`config.mk`:
```
export PLATFORM = ihp-sg13g2
export DESIGN_NAME = if_else_emitter
export DESIGN_NICKNAME = d
export VERILOG_FILES = /design/src/rtl/if_else_emitter.sv
export SDC_FILE = /design/constraint.sdc
export NUM_CORES = 1
export LEC_CHECK = 0
export BUFFER_PORTS_ARGS = -buffer_cell sg13g2_buf_2
export CORE_ASPECT_RATIO = 1.25
export CORE_MARGIN = 20
export CORE_UTILIZATION = 51
export CTS_CLUSTER_SIZE = 6
export DETAILED_ROUTE_END_ITERATION = 6
export PLACE_DENSITY_LB_ADDON = 0.1
export SETUP_SLACK_MARGIN = 0.1
export SYNTH_ARGS = -nofsm -noshare
export SYNTH_HDL_FRONTEND = slang
export SYNTH_SLANG_ARGS = --single-unit
```
`constraint.sdc`:
```
create_clock -name clk -period 3.15 [get_ports clk]
set_clock_uncertainty 0.15 [all_clocks]
set_input_delay 0.63 -clock clk [delete_from_list [all_inputs] [get_ports clk]]
set_output_delay 0.63 -clock clk [all_outputs]
set_load 0.05 [all_outputs]
```
`src/rtl/if_else_emitter.sv`:
```
// ============================================================================
// Module   : if_else_emitter
// Brief    : Serializes "if x<op>C p=A else p=B;" as a 7-bit ASCII stream,
//            one character per valid/ready handshake. Constants are rendered
//            as unsigned decimal by iterative subtraction of powers of ten.
// Revision : 1.0  initial release
// ============================================================================
`default_nettype none

module if_else_emitter (
    input  logic        clk,
    input  logic        rst_n,
    input  logic        start,
    input  logic [2:0]  cmp,
    input  logic [31:0] val_c,
    input  logic [31:0] const1,
    input  logic [31:0] const2,
    output logic [6:0]  ascii_char,
    output logic        char_valid,
    input  logic        char_ready,
    output logic        busy,
    output logic        done,
    output logic        error_flag
);

    // ------------------------------------------------------------------------
    // Character codes
    // ------------------------------------------------------------------------
    localparam logic [6:0] c_CH_NUL   = 7'h00;
    localparam logic [6:0] c_CH_SPACE = 7'h20;
    localparam logic [6:0] c_CH_BANG  = 7'h21;
    localparam logic [6:0] c_CH_ZERO  = 7'h30;
    localparam logic [6:0] c_CH_SEMI  = 7'h3B;
    localparam logic [6:0] c_CH_LT    = 7'h3C;
    localparam logic [6:0] c_CH_EQ    = 7'h3D;
    localparam logic [6:0] c_CH_GT    = 7'h3E;
    localparam logic [6:0] c_CH_E     = 7'h65;
    localparam logic [6:0] c_CH_F     = 7'h66;
    localparam logic [6:0] c_CH_I     = 7'h69;
    localparam logic [6:0] c_CH_L     = 7'h6C;
    localparam logic [6:0] c_CH_P     = 7'h70;
    localparam logic [6:0] c_CH_S     = 7'h73;
    localparam logic [6:0] c_CH_X     = 7'h78;

    // Highest valid operator code; 6 and 7 are rejected at start
    localparam logic [2:0] c_CMP_MAX  = 3'd5;
    // Index of the most significant decimal position of a 32-bit value
    localparam logic [3:0] c_K_TOP    = 4'd9;
    // Literal segments: 0 "if x<op>", 1 " p=", 2 " else p=", 3 ";"
    localparam logic [1:0] c_SEG_LAST = 2'd3;

    typedef enum logic [2:0] {
        S_IDLE = 3'd0,
        S_LIT  = 3'd1,
        S_CONV = 3'd2,
        S_DIG  = 3'd3,
        S_FIN  = 3'd4
    } state_t;

    // ------------------------------------------------------------------------
    // Registers
    // ------------------------------------------------------------------------
    state_t      r_state;
    logic [1:0]  r_seg;     // current literal segment
    logic [3:0]  r_idx;     // character index within the segment
    logic [31:0] r_res;     // conversion residue
    logic [3:0]  r_k;       // current decimal position
    logic [3:0]  r_d;       // digit value accumulated at position r_k
    logic        r_nz;      // a nonzero digit of this number was emitted
    logic [2:0]  r_cmp;
    logic [31:0] r_c;
    logic [31:0] r_a;
    logic [31:0] r_b;
    logic        r_err;

    // Next-state values
    state_t      w_state;
    logic [1:0]  w_seg;
    logic [3:0]  w_idx;
    logic [31:0] w_res;
    logic [3:0]  w_k;
    logic [3:0]  w_d;
    logic        w_nz;
    logic [2:0]  w_cmp;
    logic [31:0] w_c;
    logic [31:0] w_a;
    logic [31:0] w_b;
    logic        w_err;

    logic [31:0] w_pow;
    logic [6:0]  w_lit;
    logic [3:0]  w_seg_last;
    logic [31:0] w_operand;

    // ------------------------------------------------------------------------
    // 10^k lookup for k = 0..9
    // ------------------------------------------------------------------------
    function automatic logic [31:0] pow10(input logic [3:0] k);
        case (k)
            4'd0:    pow10 = 32'd1;
            4'd1:    pow10 = 32'd10;
            4'd2:    pow10 = 32'd100;
            4'd3:    pow10 = 32'd1000;
            4'd4:    pow10 = 32'd10000;
            4'd5:    pow10 = 32'd100000;
            4'd6:    pow10 = 32'd1000000;
            4'd7:    pow10 = 32'd10000000;
            4'd8:    pow10 = 32'd100000000;
            4'd9:    pow10 = 32'd1000000000;
            default: pow10 = 32'd1;
        endcase
    endfunction

    // Operators "<" and ">" are one character; all others are two
    function automatic logic op_is_short(input logic [2:0] op);
        op_is_short = (op == 3'd2) || (op == 3'd3);
    endfunction

    // First character of the operator
    function automatic logic [6:0] op_char0(input logic [2:0] op);
        case (op)
            3'd0:    op_char0 = c_CH_EQ;
            3'd1:    op_char0 = c_CH_BANG;
            3'd2:    op_char0 = c_CH_LT;
            3'd3:    op_char0 = c_CH_GT;
            3'd4:    op_char0 = c_CH_LT;
            3'd5:    op_char0 = c_CH_GT;
            default: op_char0 = c_CH_NUL;
        endcase
    endfunction

    // Literal character at (segment, index); two-char operators end in '='
    function automatic logic [6:0] lit_char(input logic [1:0] seg,
                                            input logic [3:0] idx,
                                            input logic [2:0] op);
        lit_char = c_CH_NUL;
        case (seg)
            2'd0: begin
                case (idx)
                    4'd0:    lit_char = c_CH_I;
                    4'd1:    lit_char = c_CH_F;
                    4'd2:    lit_char = c_CH_SPACE;
                    4'd3:    lit_char = c_CH_X;
                    4'd4:    lit_char = op_char0(op);
                    4'd5:    lit_char = c_CH_EQ;
                    default: lit_char = c_CH_NUL;
                endcase
            end
            2'd1: begin
                case (idx)
                    4'd0:    lit_char = c_CH_SPACE;
                    4'd1:    lit_char = c_CH_P;
                    4'd2:    lit_char = c_CH_EQ;
                    default: lit_char = c_CH_NUL;
                endcase
            end
            2'd2: begin
                case (idx)
                    4'd0:    lit_char = c_CH_SPACE;
                    4'd1:    lit_char = c_CH_E;
                    4'd2:    lit_char = c_CH_L;
                    4'd3:    lit_char = c_CH_S;
                    4'd4:    lit_char = c_CH_E;
                    4'd5:    lit_char = c_CH_SPACE;
                    4'd6:    lit_char = c_CH_P;
                    4'd7:    lit_char = c_CH_EQ;
                    default: lit_char = c_CH_NUL;
                endcase
            end
            default: lit_char = c_CH_SEMI;
        endcase
    endfunction

    // Decode the current literal character, segment end index and the
    // number that follows the current segment
    always_comb begin
        w_pow      = pow10(r_k);
        w_lit      = lit_char(r_seg, r_idx, r_cmp);
        w_seg_last = 4'd0;
        w_operand  = r_b;
        case (r_seg)
            2'd0:    w_seg_last = op_is_short(r_cmp) ? 4'd4 : 4'd5;
            2'd1:    w_seg_last = 4'd2;
            2'd2:    w_seg_last = 4'd7;
            default: w_seg_last = 4'd0;
        endcase
        case (r_seg)
            2'd0:    w_operand = r_c;
            2'd1:    w_operand = r_a;
            default: w_operand = r_b;
        endcase
    end

    // Next-state and datapath update logic
    always_comb begin
        w_state = r_state;
        w_seg   = r_seg;
        w_idx   = r_idx;
        w_res   = r_res;
        w_k     = r_k;
        w_d     = r_d;
        w_nz    = r_nz;
        w_cmp   = r_cmp;
        w_c     = r_c;
        w_a     = r_a;
        w_b     = r_b;
        w_err   = r_err;

        case (r_state)
            S_IDLE: begin
                if (start) begin
                    if (cmp <= c_CMP_MAX) begin
                        w_cmp   = cmp;
                        w_c     = val_c;
                        w_a     = const1;
                        w_b     = const2;
                        w_err   = 1'b0;
                        w_seg   = 2'd0;
                        w_idx   = 4'd0;
                        w_state = S_LIT;
                    end else begin
                        w_err   = 1'b1;
                    end
                end
            end

            S_LIT: begin
                if (char_ready) begin
                    if (r_idx == w_seg_last) begin
                        if (r_seg == c_SEG_LAST) begin
                            w_state = S_FIN;
                        end else begin
                            w_res   = w_operand;
                            w_k     = c_K_TOP;
                            w_d     = 4'd0;
                            w_nz    = 1'b0;
                            w_state = S_CONV;
                        end
                    end else begin
                        w_idx = r_idx + 4'd1;
                    end
                end
            end

            S_CONV: begin
                if (r_res >= w_pow) begin
                    // Subtraction is guarded by the compare, so no underflow
                    w_res = r_res - w_pow;
                    w_d   = r_d + 4'd1;
                end else if ((r_d != 4'd0) || r_nz || (r_k == 4'd0)) begin
                    w_state = S_DIG;
                end else begin
                    // Leading zero: suppressed, move to the next position
                    w_k = r_k - 4'd1;
                    w_d = 4'd0;
                end
            end

            S_DIG: begin
                if (char_ready) begin
                    if (r_d != 4'd0) begin
                        w_nz = 1'b1;
                    end
                    if (r_k == 4'd0) begin
                        w_seg   = r_seg + 2'd1;
                        w_idx   = 4'd0;
                        w_state = S_LIT;
                    end else begin
                        w_k     = r_k - 4'd1;
                        w_d     = 4'd0;
                        w_state = S_CONV;
                    end
                end
            end

            S_FIN: begin
                w_state = S_IDLE;
            end

            default: begin
                w_state = S_IDLE;
            end
        endcase
    end

    // State and datapath registers with asynchronous reset
    always_ff @(posedge clk or negedge rst_n) begin
        if (!rst_n) begin
            r_state <= S_IDLE;
            r_seg   <= 2'd0;
            r_idx   <= 4'd0;
            r_res   <= 32'd0;
            r_k     <= 4'd0;
            r_d     <= 4'd0;
            r_nz    <= 1'b0;
            r_cmp   <= 3'd0;
            r_c     <= 32'd0;
            r_a     <= 32'd0;
            r_b     <= 32'd0;
            r_err   <= 1'b0;
        end else begin
            r_state <= w_state;
            r_seg   <= w_seg;
            r_idx   <= w_idx;
            r_res   <= w_res;
            r_k     <= w_k;
            r_d     <= w_d;
            r_nz    <= w_nz;
            r_cmp   <= w_cmp;
            r_c     <= w_c;
            r_a     <= w_a;
            r_b     <= w_b;
            r_err   <= w_err;
        end
    end

    // Outputs are decoded from registered state so they hold under
    // backpressure and clear as soon as reset is asserted
    always_comb begin
        ascii_char = c_CH_NUL;
        char_valid = 1'b0;
        busy       = 1'b0;
        done       = 1'b0;
        error_flag = r_err;
        case (r_state)
            S_LIT: begin
                ascii_char = w_lit;
                char_valid = 1'b1;
                busy       = 1'b1;
            end
            S_CONV: begin
                busy       = 1'b1;
            end
            S_DIG: begin
                ascii_char = c_CH_ZERO + {3'b000, r_d};
                char_valid = 1'b1;
                busy       = 1'b1;
            end
            S_FIN: begin
                done       = 1'b1;
            end
            default: begin
                ascii_char = c_CH_NUL;
            end
        endcase
    end

endmodule

`default_nettype wire

```
; ---- Word level (Yosys, flattened, before mapping)
; Memory sizes are Yosys's and may differ from the RTL's.
; Cells that the tools add are included.
[word_totals]
register_bits = 150
mem_bits_ro = 528
inputBits = 103
out_inout_bits = 11
wordCells = 144
mem_count = 2
[classes]
add_sub_neg = 6
order_cmp = 2
n_eq_ne = 33
n_mux = 62
n_reduce_logical = 27
[memory_table]
columns = memory, depth, width, read_ports, rd_clocked_by_memory_dff, wr, line_no
row1 = (name not given), 16, 30, 1, 0, 0, 99  ; case (k)
row2 = (name not given), 8, 6, 1, 0, 0, 158  ; case (idx)
[ops]
columns = cell, count
row1 = $mux 32, 4
row2 = $pmux 32 s2, 2
row3 = $mux 4, 20
row4 = $pmux 7 s3, 2
row5 = $pmux 7 s6, 1
row6 = $pmux 4 s3, 3
row7 = $ge 32x32->1, 1
row8 = $sub 32x32->32, 1
row9 = $ne 2x2->1 const B, 14
row10 = $mux 3, 8
row11 = $pmux 6 s4, 1
row12 = $reduce_and 7->1, 3
row13 = $pmux 7 s2, 1
row14 = $eq 3x2->1 const B, 4
row15 = $pmux 3 s4, 1
row16 = $mux 1, 10
row17 = $mux 2, 5
row18 = $reduce_and 5->1, 2
row19 = $eq 3x3->1 const B, 3
row20 = $pmux 3 s3, 1
row21 = $add 4x1->4 const B, 2
row22 = $eq 4x2->1 const B, 2
row23 = $eq 4x3->1 const B, 2
row24 = $logic_not 4->1, 2
row25 = other kinds (25), 35

; ---- Logic depth before layout (Yosys ltp)
; Gate-level depths: netlist (run 1).
[logic_depth]
ltp_word = 8
ltp_mapped = 18
mapped_depth_nobuf = 12

; ---- Least setup slack after synthesis (run 1)
; Ideal clock, no wire load.
[synth_timing]
kind = register to register
from = register r_k[0]
to = register r_res[0]
setup_ns = 0.128
arrival_ns = 1.996
t_required_ns = 2.872
path_slack_ns = 0.876
path_stages_with_launch = 18
n_path_buf = 6
period_less_slack_ns = 2.274
cell_sequence = dfrbpq_1 buf_16 buf_16 nand2b_2 o21ai_1 a22oi_1 a221oi_1 a22oi_1 a221oi_1 buf_8 a21o_2 nand4_1 nand2_2 nand2b_2 buf_4 buf_8 buf_8 a22oi_1
[synth_between]
elab_chain_cells = 4
word_cells_on_any_way = 7
cone_classes = add/sub: 1 / order compare: 1 / eq/ne: 1 / mux: 2 / reduce/logical: 1 / memory: 1
[synth_rtl]
columns = item, line_no
row1 = "start, declared", 67  ; logic [3:0] r_k;
row2 = "start signal, assigned", 306  ; r_k <= w_k;
row3 = $mem_v2 16x30 (*), n/a
row4 = $sub 32x32->32 / $ge 32x32->1 (equally long branches), "248, 246"
row5 = $mux 32 / $ne 2x2->1 (equally long branches), n/a
row6 = $pmux 32 s2 / $reduce_and 5->1 (equally long branches), n/a
row7 = "end signal, assigned", 305  ; r_res <= w_res;
row8 = "end, declared", 66  ; logic [31:0] r_res;
; Mark *: on every way between the ends. The rest lies on a longest branch, timed or not. The select of a mux whose other input is x is not followed.
; A chain may end at the register's enable or synchronous reset.

; ---- Worst setup path in the final report (run 1)
[layout_timing]
from = register r_k[3]
to = register r_res[29]
; The elaborated chain is that of the path after synthesis.

==> results of run 1 <==
==> cells in the mapped netlist, types with 5 or more instances <==
master    number
nand3_1       36
and3_1         5
nand2b_1      24
nor4_1         6
nor3_1        27
a22oi_1       56
buf_1         77
nor2_1        82
buf_2          7
nand3b_1      13
a221oi_1      21
inv_1         45
nand2_1      113
buf_4         12
a21o_1        22
nor2b_1       11
mux2_1       114
nor2_2         8
and2_1        48
dfrbpq_1     150
buf_8         15
xor2_1         9
or2_1         11
o21ai_1      167
nand4_1       16
xnor2_1       10
a21oi_1       97
==> tightest hold or removal path: stages, from the launching register on <==
cell and delay (ns):
dfrbpq_1 0.17, a21oi_1 0.05, nor2_1 0.03
==> layer usage <==
layer	vias to the layer above	global-route usage (%)	wire (microns)
Metal1	4882	-	-
Metal4	0	0.156	1620
Metal2	4352	24.5	20400
Metal5	-	0	0
Metal3	261	16.8	19300
==> logic make-up after synthesis <==
| group | count (synthesis) | synth area share (%) |
|---|---|---|
| muxes | 115 | 11.2 |
| buffers and inverters | 163 | 8.60 |
| AOI/OAI and AO/OA | 368 | 19.6 |
| xor gates and xnor gates | 19 | 1.48 |
| and+or+nand+nor | 419 | 19.6 |
| DFF | 150 | 39.5 |
==> power by group <==
part	internal, W	switching, W
registers	0.00384	0.000462
logic	0.00179	0.00262
clock network	0.00151	0.000675
==> how the worst max path moves through the flow <==
stage	start	end	slack (ns)	depth (start not counted)
floorplan	r_k[0]$_DFFE_PN0P_	r_res[0]$_DFFE_PN0P_	0.88	17
global placement	r_k[2]$_DFFE_PN0P_	r_res[29]$_DFFE_PN0P_	0.25	16
detailed placement	r_k[1]$_DFFE_PN0P_	r_res[29]$_DFFE_PN0P_	0.16	16
CTS	r_k[1]$_DFFE_PN0P_	r_res[29]$_DFFE_PN0P_	0.14	16
global route	r_k[2]$_DFFE_PN0P_	r_res[5]$_DFFE_PN0P_	0.10	17
finish	r_k[3]$_DFFE_PN0P_	r_res[29]$_DFFE_PN0P_	0.34	16
==> cell type report <==
class	count	area (sq um)
clock inverters	10	54.4
inverters	48	270
multi-input cells	921	9700
flip-flops and latches	150	7350
repair buffers	270	2210
fillers	1916	14300
clock buffers	49	1500
==> registers in the layout, summed over array words and instances (netlist names) <==
name,cells
r_idx,4
r_state,3
r_cmp,3
r_k,4
r_nz,1
error_flag,1
r_res,32
r_c,32
r_d,4
r_a,32
r_b,32
r_seg,2
==> per-stage QoR <==
stage	cells	utilization (%)
6_report	1448	59.5
5_1_grt	1448	59.5
3_3_place_gp	1383	54.9
4_1_cts	1442	59.3
2_1_floorplan	1234	-
3_5_place_dp	1383	54.9
==> repair_timing <==
item,CTS,global route
endpoints found under the setup margin,0,30
setup buffers,0,6
hold buffers,0,0
resized for setup,0,12
==> summary.md, run 1 <==
| Metric | Value |
|---|---|
| Status | `finished, violations left` |
| Violated checks | `max-fanout violations` |
| F_max | `0.356 GHz` |
| Global-route wire length before repair | `63.9 mm` |
| Core area | `35400 sq um` |
| CP Data Required Time | `3.24 ns` |
| Via count | `9495` |
| CP Data Arrival Time | `2.90 ns` |
| Total power | `0.0109 W` |
| Number of distinct library cells after synthesis | `44` |
| Clock Tree Root | `buf_8` |
| Syn Area/Cell | `15.1 sq um` |
| Max-fanout violation count | `1` |
| Synth Warn # | `1` |
| Row count | `55` |
| Synthesized Nets | `1337` |
| Final wirelength | `41.3 mm` |
| Routed Antenna Nets | `0` |
| Drc violations | `0` |
| Post-synthesis sequential element count | `150` |
| CP max-delay cell | `dfrbpq_1` |
| Post-synthesis sequential area ratio | `39.5%` |
| Cell taking the most area after synthesis | `dfrbpq_1` |
| CTS clk-pin slew, worst paths | `0.03 ns` |
| Worst vdd ir | `0.00805 V` |
| I/O pin count | `114` |
| I/O Buffers | `113` |
| Path type of the worst min-delay path | `reg -> reg` |
| N_taps | `0` |
| Ant. Diodes | `0` |
| Pre-Repair DR Iteration Count | `4` |
| Worst Path Max Fanout | `8` |
| CTS Buf Count | `49` |
| Wirelength per Cell | `28.5 microns` |
| RR Endpoint | `r_res[29]$_DFFE_PN0P_` |
| Die H | `254 microns` |
| Largest net degree at the start of global routing | `17` |
| GP Congestion | `0.561` |
| CTS sink cnt | `150` |
| Mapped cell area | `18600 sq um` |
| Share of cells above drive strength 1 | `14.7%` |
| Buffers & Inverters on Critical Path | `5` |
| Leakage | `1030 nW` |
| TNS Setup | `0 ns` |
| Worst-Skew Late Latency | `0.38 ns` |
| CP Capture Type | `flop` |
| Die ar. | `53500 sq um` |
| RSZ-0062 raised after global routing | `false` |
| Power Density | `517 nW/um^2` |
| Reg2reg path depth | `16` |
| Count of nets after finishing | `1543` |
| Most common cell after layout, fill and taps aside | `o21ai_1` |
| Worst slew pin tran | `0.376 ns` |
| Final hold slack | `0.133 ns` |
| Synth top area cells | `dfrbpq_1 (39%), mux2_1 (11%), o21ai_1 (8.1%)` |
| Max-cap violations | `0` |
| TritonCTS clock tree | `built` |
| Crit path max-delay family | `compound AO/OA/AOI/OAI gates` |
| CP Launch Type | `flop` |
| Bufs on Longest Clock Path | `3` |
| Reg2Reg Setup Slack | `0.34 ns` |
| GRT Total Usage | `10.2%` |
| Antenna violations before repair | `0` |
| Setup-failing EPs final | `0` |
| Slowest stage delay, CP | `0.23 ns` |
| Hold path cells | `2` |
| Commonest non-fill, non-tap cells in the layout | `o21ai_1 (167), dfrbpq_1 (150), buf_1 (141)` |
| Layout Cell Area excl Fill | `21100 sq um` |
| Max-slew violation count | `0` |
| Post-DP HPWL | `32.7 mm` |
| Post-route minimum period | `2.81 ns` |
| Number of DRC markers in iteration 0 | `611` |
| Initial Util | `52.6%` |
| Critical R2R Launch | `r_k[3]$_DFFE_PN0P_` |
| Critical path class | `reg -> reg` |
| Max-Slew Margin vs Limit | `85.0%` |
| Routed via count divided by cell count | `6.56` |
| Hold path endpoint | `r_nz$_DFFE_PN0P_` |
| Worst path cell trace | `buf_2 > buf_8 > buf_1 > nor2_2 > a22oi_1 > a221oi_1 > a22oi_1 > a221oi_1 > buf_2 > buf_2 > o21ai_1 > a22oi_1 > o21ai_1 > mux2_1 > a21o_1 > a221oi_1` |
| Post-Synthesis Cells | `1234` |
| Gr ovfl total | `0` |
| Post-synth top area share | `39.5%` |
| Area grow syn2layout | `13.2%` |
| CTS H-tree depth | `5` |
| Post-DP Area | `19400 sq um` |
| Final hold vios | `0` |
| Setup ws final | `0.339 ns` |
| Number of global-route vias before repair | `9581` |
| Final period utilization | `89.3%` |
| Die width | `211 microns` |
| Placement Setup Slack | `0.158 ns` |
| Top_reg_cell synth | `dfrbpq_1` |
| Hold Crit Start | `r_nz$_DFFE_PN0P_` |
Power figures use the tool's default switching activity.
==> inputs of run 2 (changes only) <==
ABC_AREA = 1   (was not set)
CORE_MARGIN = not set   (was 20)
CTS_CLUSTER_DIAMETER = 200   (was not set)
==> summary.md, run 2 <==
| Metric | Value |
|---|---|
| GP Congestion | `0.536 (-4.4%)` |
| Total power | `0.0114 W (+5.0%)` |
| Net Switching | `0.00370 W (-1.5%)` |
| Post-synthesis sequential area ratio | `47.0% (+7.5 points)` |
| CP Data Required Time | `3.26 ns (+0.02 ns)` |
| Area grow syn2layout | `27.5%` |
| Die width | `192 microns (-9.1%)` |
| RSZ-0062 raised after global routing | `true` |
| Via count | `8018 (-16%)` |
| CP Launch Type | `flop` |
| CP max-delay cell | `dfrbpq_2` |
| I/O pin count | `114 (unchanged)` |
| Path type of the worst min-delay path | `reg -> reg` |
| Status | `finished, violations left` |
| CTS H-tree depth | `5 (unchanged)` |
| End of the critical path | `r_res[10]$_DFFE_PN0P_` |
| TNS Setup | `-10.22 ns (-10.22 ns)` |
| RR Endpoint | `r_res[10]$_DFFE_PN0P_` |
| Worst slew pin tran | `0.397 ns (+0.0204 ns)` |
| Top_reg_cell synth | `dfrbpq_1` |
| Internal | `0.00775 W (+8.4%)` |
| Worst-Skew Late Latency | `0.39 ns (about the same)` |
| I/O Buffers | `113 (unchanged)` |
| Pre-Repair DR Iteration Count | `5 (+1)` |
| Post-synth top cells | `nand2_1 (191), dfrbpq_1 (150), inv_1 (98), nor2_1 (98), mux2_1 (91)` |
| CP Capture Type | `flop` |
| Sw Share | `32.3% (-2.1 points)` |
| Count of nets after finishing | `1460 (-5.4%)` |
| CP Data Arrival Time | `3.64 ns (+0.74 ns)` |
| Leakage | `767 nW (-26%)` |
| Routed via count divided by cell count | `5.87 (-10%)` |
| Max-slew violation count | `0 (unchanged)` |
| Antenna violations before repair | `0 (unchanged)` |
| Final wirelength | `34.4 mm (-17%)` |
| F_max | `0.283 GHz (-20%)` |
| Crit path from | `r_k[0]$_DFFE_PN0P_` |
| Combinational share of power | `44.0% (+3.6 points)` |
| Largest net degree at the start of global routing | `17 (unchanged)` |
| Synthesized Nets | `1120 (-16%)` |
| Max-Slew Margin vs Limit | `84.2% (-0.81 points)` |
| Post-Synthesis Cells | `1017 (-18%)` |
| Gr ovfl total | `0 (unchanged)` |
| Layout Cell Area excl Fill | `19900 sq um (-5.4%)` |
| Post-route minimum period | `3.53 ns (+0.723 ns)` |
| Clock Tree Root | `buf_8` |
| Worst vdd ir | `0.00832 V (+3.3%)` |
| Violated checks | `max-fanout violations, negative setup slack` |
| Die H | `231 microns (-9.0%)` |
| Routed Antenna Nets | `0 (unchanged)` |
| Post-synth top area share | `47.0% (+7.5 points)` |
| Power Density | `574 nW/um^2 (+11%)` |
| Stages on the worst setup path | `44 (+28)` |
| Synth top area cells | `dfrbpq_1 (47%), mux2_1 (11%), nand2_1 (8.9%)` |
| CTS clk-pin slew, worst paths | `0.03 ns (about the same)` |
| Most common cell after layout, fill and taps aside | `buf_1` |
| CTS sink cnt | `150 (unchanged)` |
| Bufs on Longest Clock Path | `3 (unchanged)` |
| Cell taking the most area after synthesis | `dfrbpq_1` |
| Wirelength per Cell | `25.2 microns (-12%)` |
| Sequential power share | `36.9% (-2.6 points)` |
| Row count | `51 (-7.3%)` |
| Post-synthesis sequential element count | `150 (unchanged)` |
| Global-route wire length before repair | `53.6 mm (-16%)` |
| Max-cap violations | `0 (unchanged)` |
| GRT Total Usage | `10.4% (+0.27 points)` |
| Share of cells above drive strength 1 | `18.8% (+4.1 points)` |
| Final period utilization | `112% (+23 points)` |
| Critical path class | `reg -> reg` |
| Final hold vios | `0 (unchanged)` |
| Number of global-route vias before repair | `8182 (-15%)` |
| Drc violations | `0 (unchanged)` |
| Max-fanout violation count | `1 (unchanged)` |
| Slowest stage delay, CP | `0.21 ns (-0.02 ns)` |
| Ant. Diodes | `0 (unchanged)` |
| Reg2reg path depth | `44 (+28)` |
| CTS Buf Count | `49 (unchanged)` |
| Mapped cell area | `15600 sq um (-16%)` |
| Top cell by count, worst path | `buf_1` |
| Die ar. | `44200 sq um (-17%)` |
| Critical R2R Launch | `r_k[0]$_DFFE_PN0P_` |
| Setup ws final | `-0.384 ns (-0.723 ns)` |
| Setup-failing EPs final | `43 (+43)` |
| Number of distinct library cells after synthesis | `32 (-27%)` |
| Clock power share | `19.2% (-0.9 points)` |
| Number of DRC markers in iteration 0 | `448 (-27%)` |
| Buffers & Inverters on Critical Path | `26 (+21)` |
| Post-DP HPWL | `25.3 mm (-23%)` |
| Synth Warn # | `1 (unchanged)` |
| TritonCTS clock tree | `built` |
| Post-DP Area | `17200 sq um (-12%)` |
| Most frequent cell after synthesis | `nand2_1` |
| Core area | `30100 sq um (-15%)` |
| N_taps | `0 (unchanged)` |
| Initial Util | `52.0% (-0.56 points)` |
| Reg2Reg Setup Slack | `-0.38 ns (-0.72 ns)` |
| Syn Area/Cell | `15.4 sq um (+1.9%)` |
| Worst Path Max Fanout | `4 (-4)` |
| Commonest non-fill, non-tap cells in the layout | `buf_1 (200), nand2_1 (169), dfrbpq_1 (146)` |
| Crit path max-delay family | `buffers and inverters` |
[run 2: cell types whose count changed after synthesis, sizes merged, moves of 16 or more]
| cell | previous run | this run |
|---|---|---|
| a221oi | 21 | 5 |
| inv | 48 | 100 |
| mux2 | 115 | 91 |
| nand3 | 36 | 53 |
| nand2 | 116 | 211 |
| nor3 | 28 | 8 |
| o21ai | 167 | 82 |
| a21oi | 101 | 60 |
| a22oi | 56 | 30 |
| and2 | 49 | 2 |
| buf | 115 | 47 |
[run 2: power by group through the flow]
stage | Sequential [W] | Clock (W) | Combinational (W)
after floorplan | 0.00409 | 0 | 0.00304
after global placement | 0.00423 | 0 | 0.00392
after detailed placement | 0.00423 | 0 | 0.00395
after CTS | 0.00422 | 0.00221 | 0.00454
after global routing | 0.00429 | 0.00231 | 0.00552
final | 0.00422 | 0.00219 | 0.00503
[run 2: per-layer routing]
metal	vias to the layer above	routed length, microns	global-route usage (%)	part of all wire, %
Metal3	246	14900	16.5	43
Metal2	3584	17800	25.8	52
Metal1	4186	-	-	-
Metal4	2	1780	0.304	5.2
Metal5	-	17	0	0.049
[run 2: final cells by class]
cell class,count,area (sq um)
Fill cell,1542,10100
Inverter,100,581
Sequential cell,150,7360
Multi-Input combinational cell,720,7370
Clock inverter,10,54.4
Timing Repair Buffer,336,3080
Clock buffer,49,1500
[run 2: what timing repair did]
action                                  CTS  global route
endpoints found under the setup margin   43            43
resized for setup                        34            41
cloned                                    0             0
pin swaps                                 5            17
setup buffers                            76            17
hold buffers                              0             0
[run 2: logic make-up (layout without fill, tap and decap cells)]
kind of cell | Yosys count | after routing | share of synthesized area (%)
AND/OR/NAND/NOR | 409 | 409 | 20.9
buffers and inverters | 147 | 495 | 6.96
flip-flops | 150 | 150 | 47.0
XOR/XNOR | 33 | 33 | 3.06
multiplexers | 91 | 91 | 10.6
AO/OA/AOI/OAI | 187 | 187 | 11.6
[run 2: through the flow]
| stage | setup WS [ns] | util [%] | hold WS (ns) | cells |
|---|---|---|---|---|
| floorplan | -0.00172 | - | 0.116 | 1017 |
| global placement | 0.0378 | 57.2 | 0.128 | 1213 |
| detailed placement | -0.0981 | 57.2 | 0.132 | 1213 |
| CTS | -0.0496 | 65.0 | 0.140 | 1348 |
| global route | -0.667 | 66.3 | 0.151 | 1365 |
| finish | -0.384 | 66.3 | 0.137 | 1365 |
[run 2: worst min path at each step]
| stage | from | end | slack, ns | cells past startpoint |
|---|---|---|---|---|
| after floorplan | r_res[6]$_DFFE_PN0P_ | r_res[6]$_DFFE_PN0P_ | 0.12 | 2 |
| after CTS | r_res[13]$_DFFE_PN0P_ | r_res[13]$_DFFE_PN0P_ | 0.14 | 2 |
| after global routing | r_res[9]$_DFFE_PN0P_ | r_res[9]$_DFFE_PN0P_ | 0.15 | 2 |
| after detailed placement | r_res[6]$_DFFE_PN0P_ | r_res[6]$_DFFE_PN0P_ | 0.13 | 2 |
| after global placement | r_res[7]$_DFFE_PN0P_ | r_res[7]$_DFFE_PN0P_ | 0.13 | 2 |
| final | r_res[13]$_DFFE_PN0P_ | r_res[13]$_DFFE_PN0P_ | 0.14 | 2 |
[run 2: worst register-to-register path, delay by kind of cell (launching register included)]
kind            cells  stage delay [ns]
flops               1             0.21
buf+inv            26             1.69
simple gates       14             1.01
xor+xnor            1             0.11
compound gates      3             0.20
==> inputs of run 3 (changes only) <==
RECOVER_POWER = 100   (was not set)
==> summary.md, run 3 (synthesis gave the netlist of run 2 again) <==
| Metric | Value |
|---|---|
| Count of nets after finishing | `1460 (unchanged)` |
| I/O pin count | `114 (unchanged)` |
| Setup ws final | `-0.386 ns (-0.00182 ns)` |
| Routed Antenna Nets | `0 (unchanged)` |
| Slowest stage delay, CP | `0.21 ns (about the same)` |
| F_max | `0.283 GHz (about the same)` |
| CP Capture Type | `flop` |
| Hold path cells | `2 (unchanged)` |
| Max-Slew Margin vs Limit | `85.0% (+0.80 points)` |
| Die width | `192 microns (unchanged)` |
| I/O Buffers | `113 (unchanged)` |
| Critical R2R Launch | `r_k[0]$_DFFE_PN0P_` |
| Antenna violations before repair | `0 (unchanged)` |
| Die ar. | `44200 sq um (unchanged)` |
| Via count | `8016 (-0.025%)` |
| CTS Buf Count | `49 (unchanged)` |
| Status | `finished, violations left` |
| Number of DRC markers in iteration 0 | `440 (-1.8%)` |
| CP Launch Type | `flop` |
| Fillers | `1551 (+0.58%)` |
| Clock Tree Root | `buf_8` |
| Placement Setup Slack | `-0.0981 ns (unchanged)` |
| Share of cells above drive strength 1 | `17.9% (-0.88 points)` |
| RSZ-0062 raised after global routing | `true` |
| Post-route minimum period | `3.54 ns (+0.00182 ns)` |
| Critical path class | `reg -> reg` |
| Inst Count DP | `1213 (unchanged)` |
| Top cell by count, worst path | `buf_1` |
| Gr ovfl total | `0 (unchanged)` |
| CTS sink cnt | `150 (unchanged)` |
| Final period utilization | `112% (about the same)` |
| TNS Setup | `-10.23 ns (-0.0164 ns)` |
| Core area | `30100 sq um (unchanged)` |
| Ant. Diodes | `0 (unchanged)` |
| Final design utilization | `66.2% (-0.072 points)` |
| CTS H-tree depth | `5 (unchanged)` |
| Routed via count divided by cell count | `5.87 (about the same)` |
| TritonCTS clock tree | `built` |
| Wirelength per Cell | `25.3 microns (+0.18%)` |
| Worst Path Max Fanout | `4 (unchanged)` |
| Worst slew pin tran | `0.376 ns (-0.0202 ns)` |
| Commonest non-fill, non-tap cells in the layout | `buf_1 (212), nand2_1 (169), dfrbpq_1 (146)` |
| Bufs on Longest Clock Path | `3 (unchanged)` |
| Leakage | `766 nW (about the same)` |
| Worst vdd ir | `0.00833 V (+0.20%)` |
| Die H | `231 microns (unchanged)` |
| GP Congestion | `0.536 (unchanged)` |
| Violated checks | `max-fanout violations, negative setup slack` |
| Max-fanout violation count | `1 (unchanged)` |
| CP max-delay cell | `dfrbpq_2` |
| Final wirelength | `34.5 mm (+0.18%)` |
| Final hold vios | `0 (unchanged)` |
| N_taps | `0 (unchanged)` |
| Area grow syn2layout | `27.3%` |
| Reg2Reg Setup Slack | `-0.39 ns (about the same)` |
| Global-route wire length before repair | `53.6 mm (unchanged)` |
| Largest net degree at the start of global routing | `17 (unchanged)` |
| GRT Total Usage | `10.4% (unchanged)` |
| CTS clk-pin slew, worst paths | `0.03 ns (about the same)` |
| Pre-Repair DR Iteration Count | `5 (unchanged)` |
| Number of global-route vias before repair | `8182 (unchanged)` |
| Hold Crit Start | `r_res[13]$_DFFE_PN0P_` |
| Layout Cells excl Fill | `1365 (unchanged)` |
| Setup-failing EPs final | `43 (unchanged)` |
| Power Density | `574 nW/um^2 (about the same)` |
| Initial Util | `52.0% (unchanged)` |
| Cts-stage hold buffer count | `0 (unchanged)` |
| Post-DP HPWL | `25.3 mm (unchanged)` |
| Reg2reg path depth | `44 (unchanged)` |
| RR Endpoint | `r_res[10]$_DFFE_PN0P_` |
| Drc violations | `0 (unchanged)` |
| CP Data Arrival Time | `3.64 ns (about the same)` |
| Most common cell after layout, fill and taps aside | `buf_1` |
| Path type of the worst min-delay path | `reg -> reg` |
| Hold path endpoint | `r_res[13]$_DFFE_PN0P_` |
| Worst-Skew Late Latency | `0.39 ns (about the same)` |
| Row count | `51 (unchanged)` |
| Max-cap violations | `0 (unchanged)` |
| Max-slew violation count | `0 (unchanged)` |
| CP Data Required Time | `3.26 ns (about the same)` |
run 3: changes by cell type in the layout (fill, tap and decap cells not counted):
cell,delta
buf_2,-12
buf_1,+12
run 3: worst max path at each step:
stage | cells past startpoint | slack (ns) | end | startpoint
floorplan | 38 | -0.002 | r_res[31]$_DFFE_PN0P_ | r_k[2]$_DFFE_PN0P_
global placement | 38 | 0.04 | r_res[5]$_DFFE_PN0P_ | r_k[0]$_DFFE_PN0P_
detailed placement | 38 | -0.1 | r_res[11]$_DFFE_PN0P_ | r_k[0]$_DFFE_PN0P_
CTS | 36 | -0.05 | r_k[0]$_DFFE_PN0P_ | r_k[1]$_DFFE_PN0P_
global route | 37 | -0.67 | r_res[22]$_DFFE_PN0P_ | r_k[1]$_DFFE_PN0P_
finish | 44 | -0.39 | r_res[10]$_DFFE_PN0P_ | r_k[0]$_DFFE_PN0P_
run 3: area by class of cell:
class	instances	area (sq um)	area share, %
flip-flops and latches	150	7360	36.9
inverters	100	581	2.91
repair buffers	336	3060	15.3
clock inverters	10	54.4	0.273
clock buffers	49	1500	7.55
multi-input cells	720	7370	37.0
run 3: report_power, final:
group	internal [W]	switching, W
Clock	0.00152	0.000679
Combinational	0.00236	0.00266
Sequential	0.00386	0.000357
Total	0.00773	0.00370
run 3: routing by layer:
layer / GRT usage [%] / vias to the layer above / routed length (microns)
Metal1: - / 4180 / -
Metal2: 25.8 / 3594 / 17900
Metal3: 16.5 / 240 / 14900
Metal4: 0.304 / 2 / 1710
Metal5: 0 / - / 17
run 3: worst max-delay path: cells and delay by family, from the launching register on:
family | cells | cell delay [ns]
buf+inv | 26 | 1.68
simple gates | 14 | 1.01
flops | 1 | 0.21
compound gates | 3 | 0.20
xor+xnor | 1 | 0.11
run 3: per-stage QoR:
step	total power, W	hold WS [ns]	area [sq um]
floorplan	0.00713	0.116	15600
global placement	0.00814	0.128	17200
detailed placement	0.00818	0.132	17200
CTS	0.0110	0.140	19500
global route	0.0121	0.151	19900
finish	0.0114	0.138	19900
run 3: timing repair:
item,CTS,global route
resized for setup,34,41
setup buffers,76,17
cloned,0,0
setup endpoints to repair,43,43
pin swaps,5,17
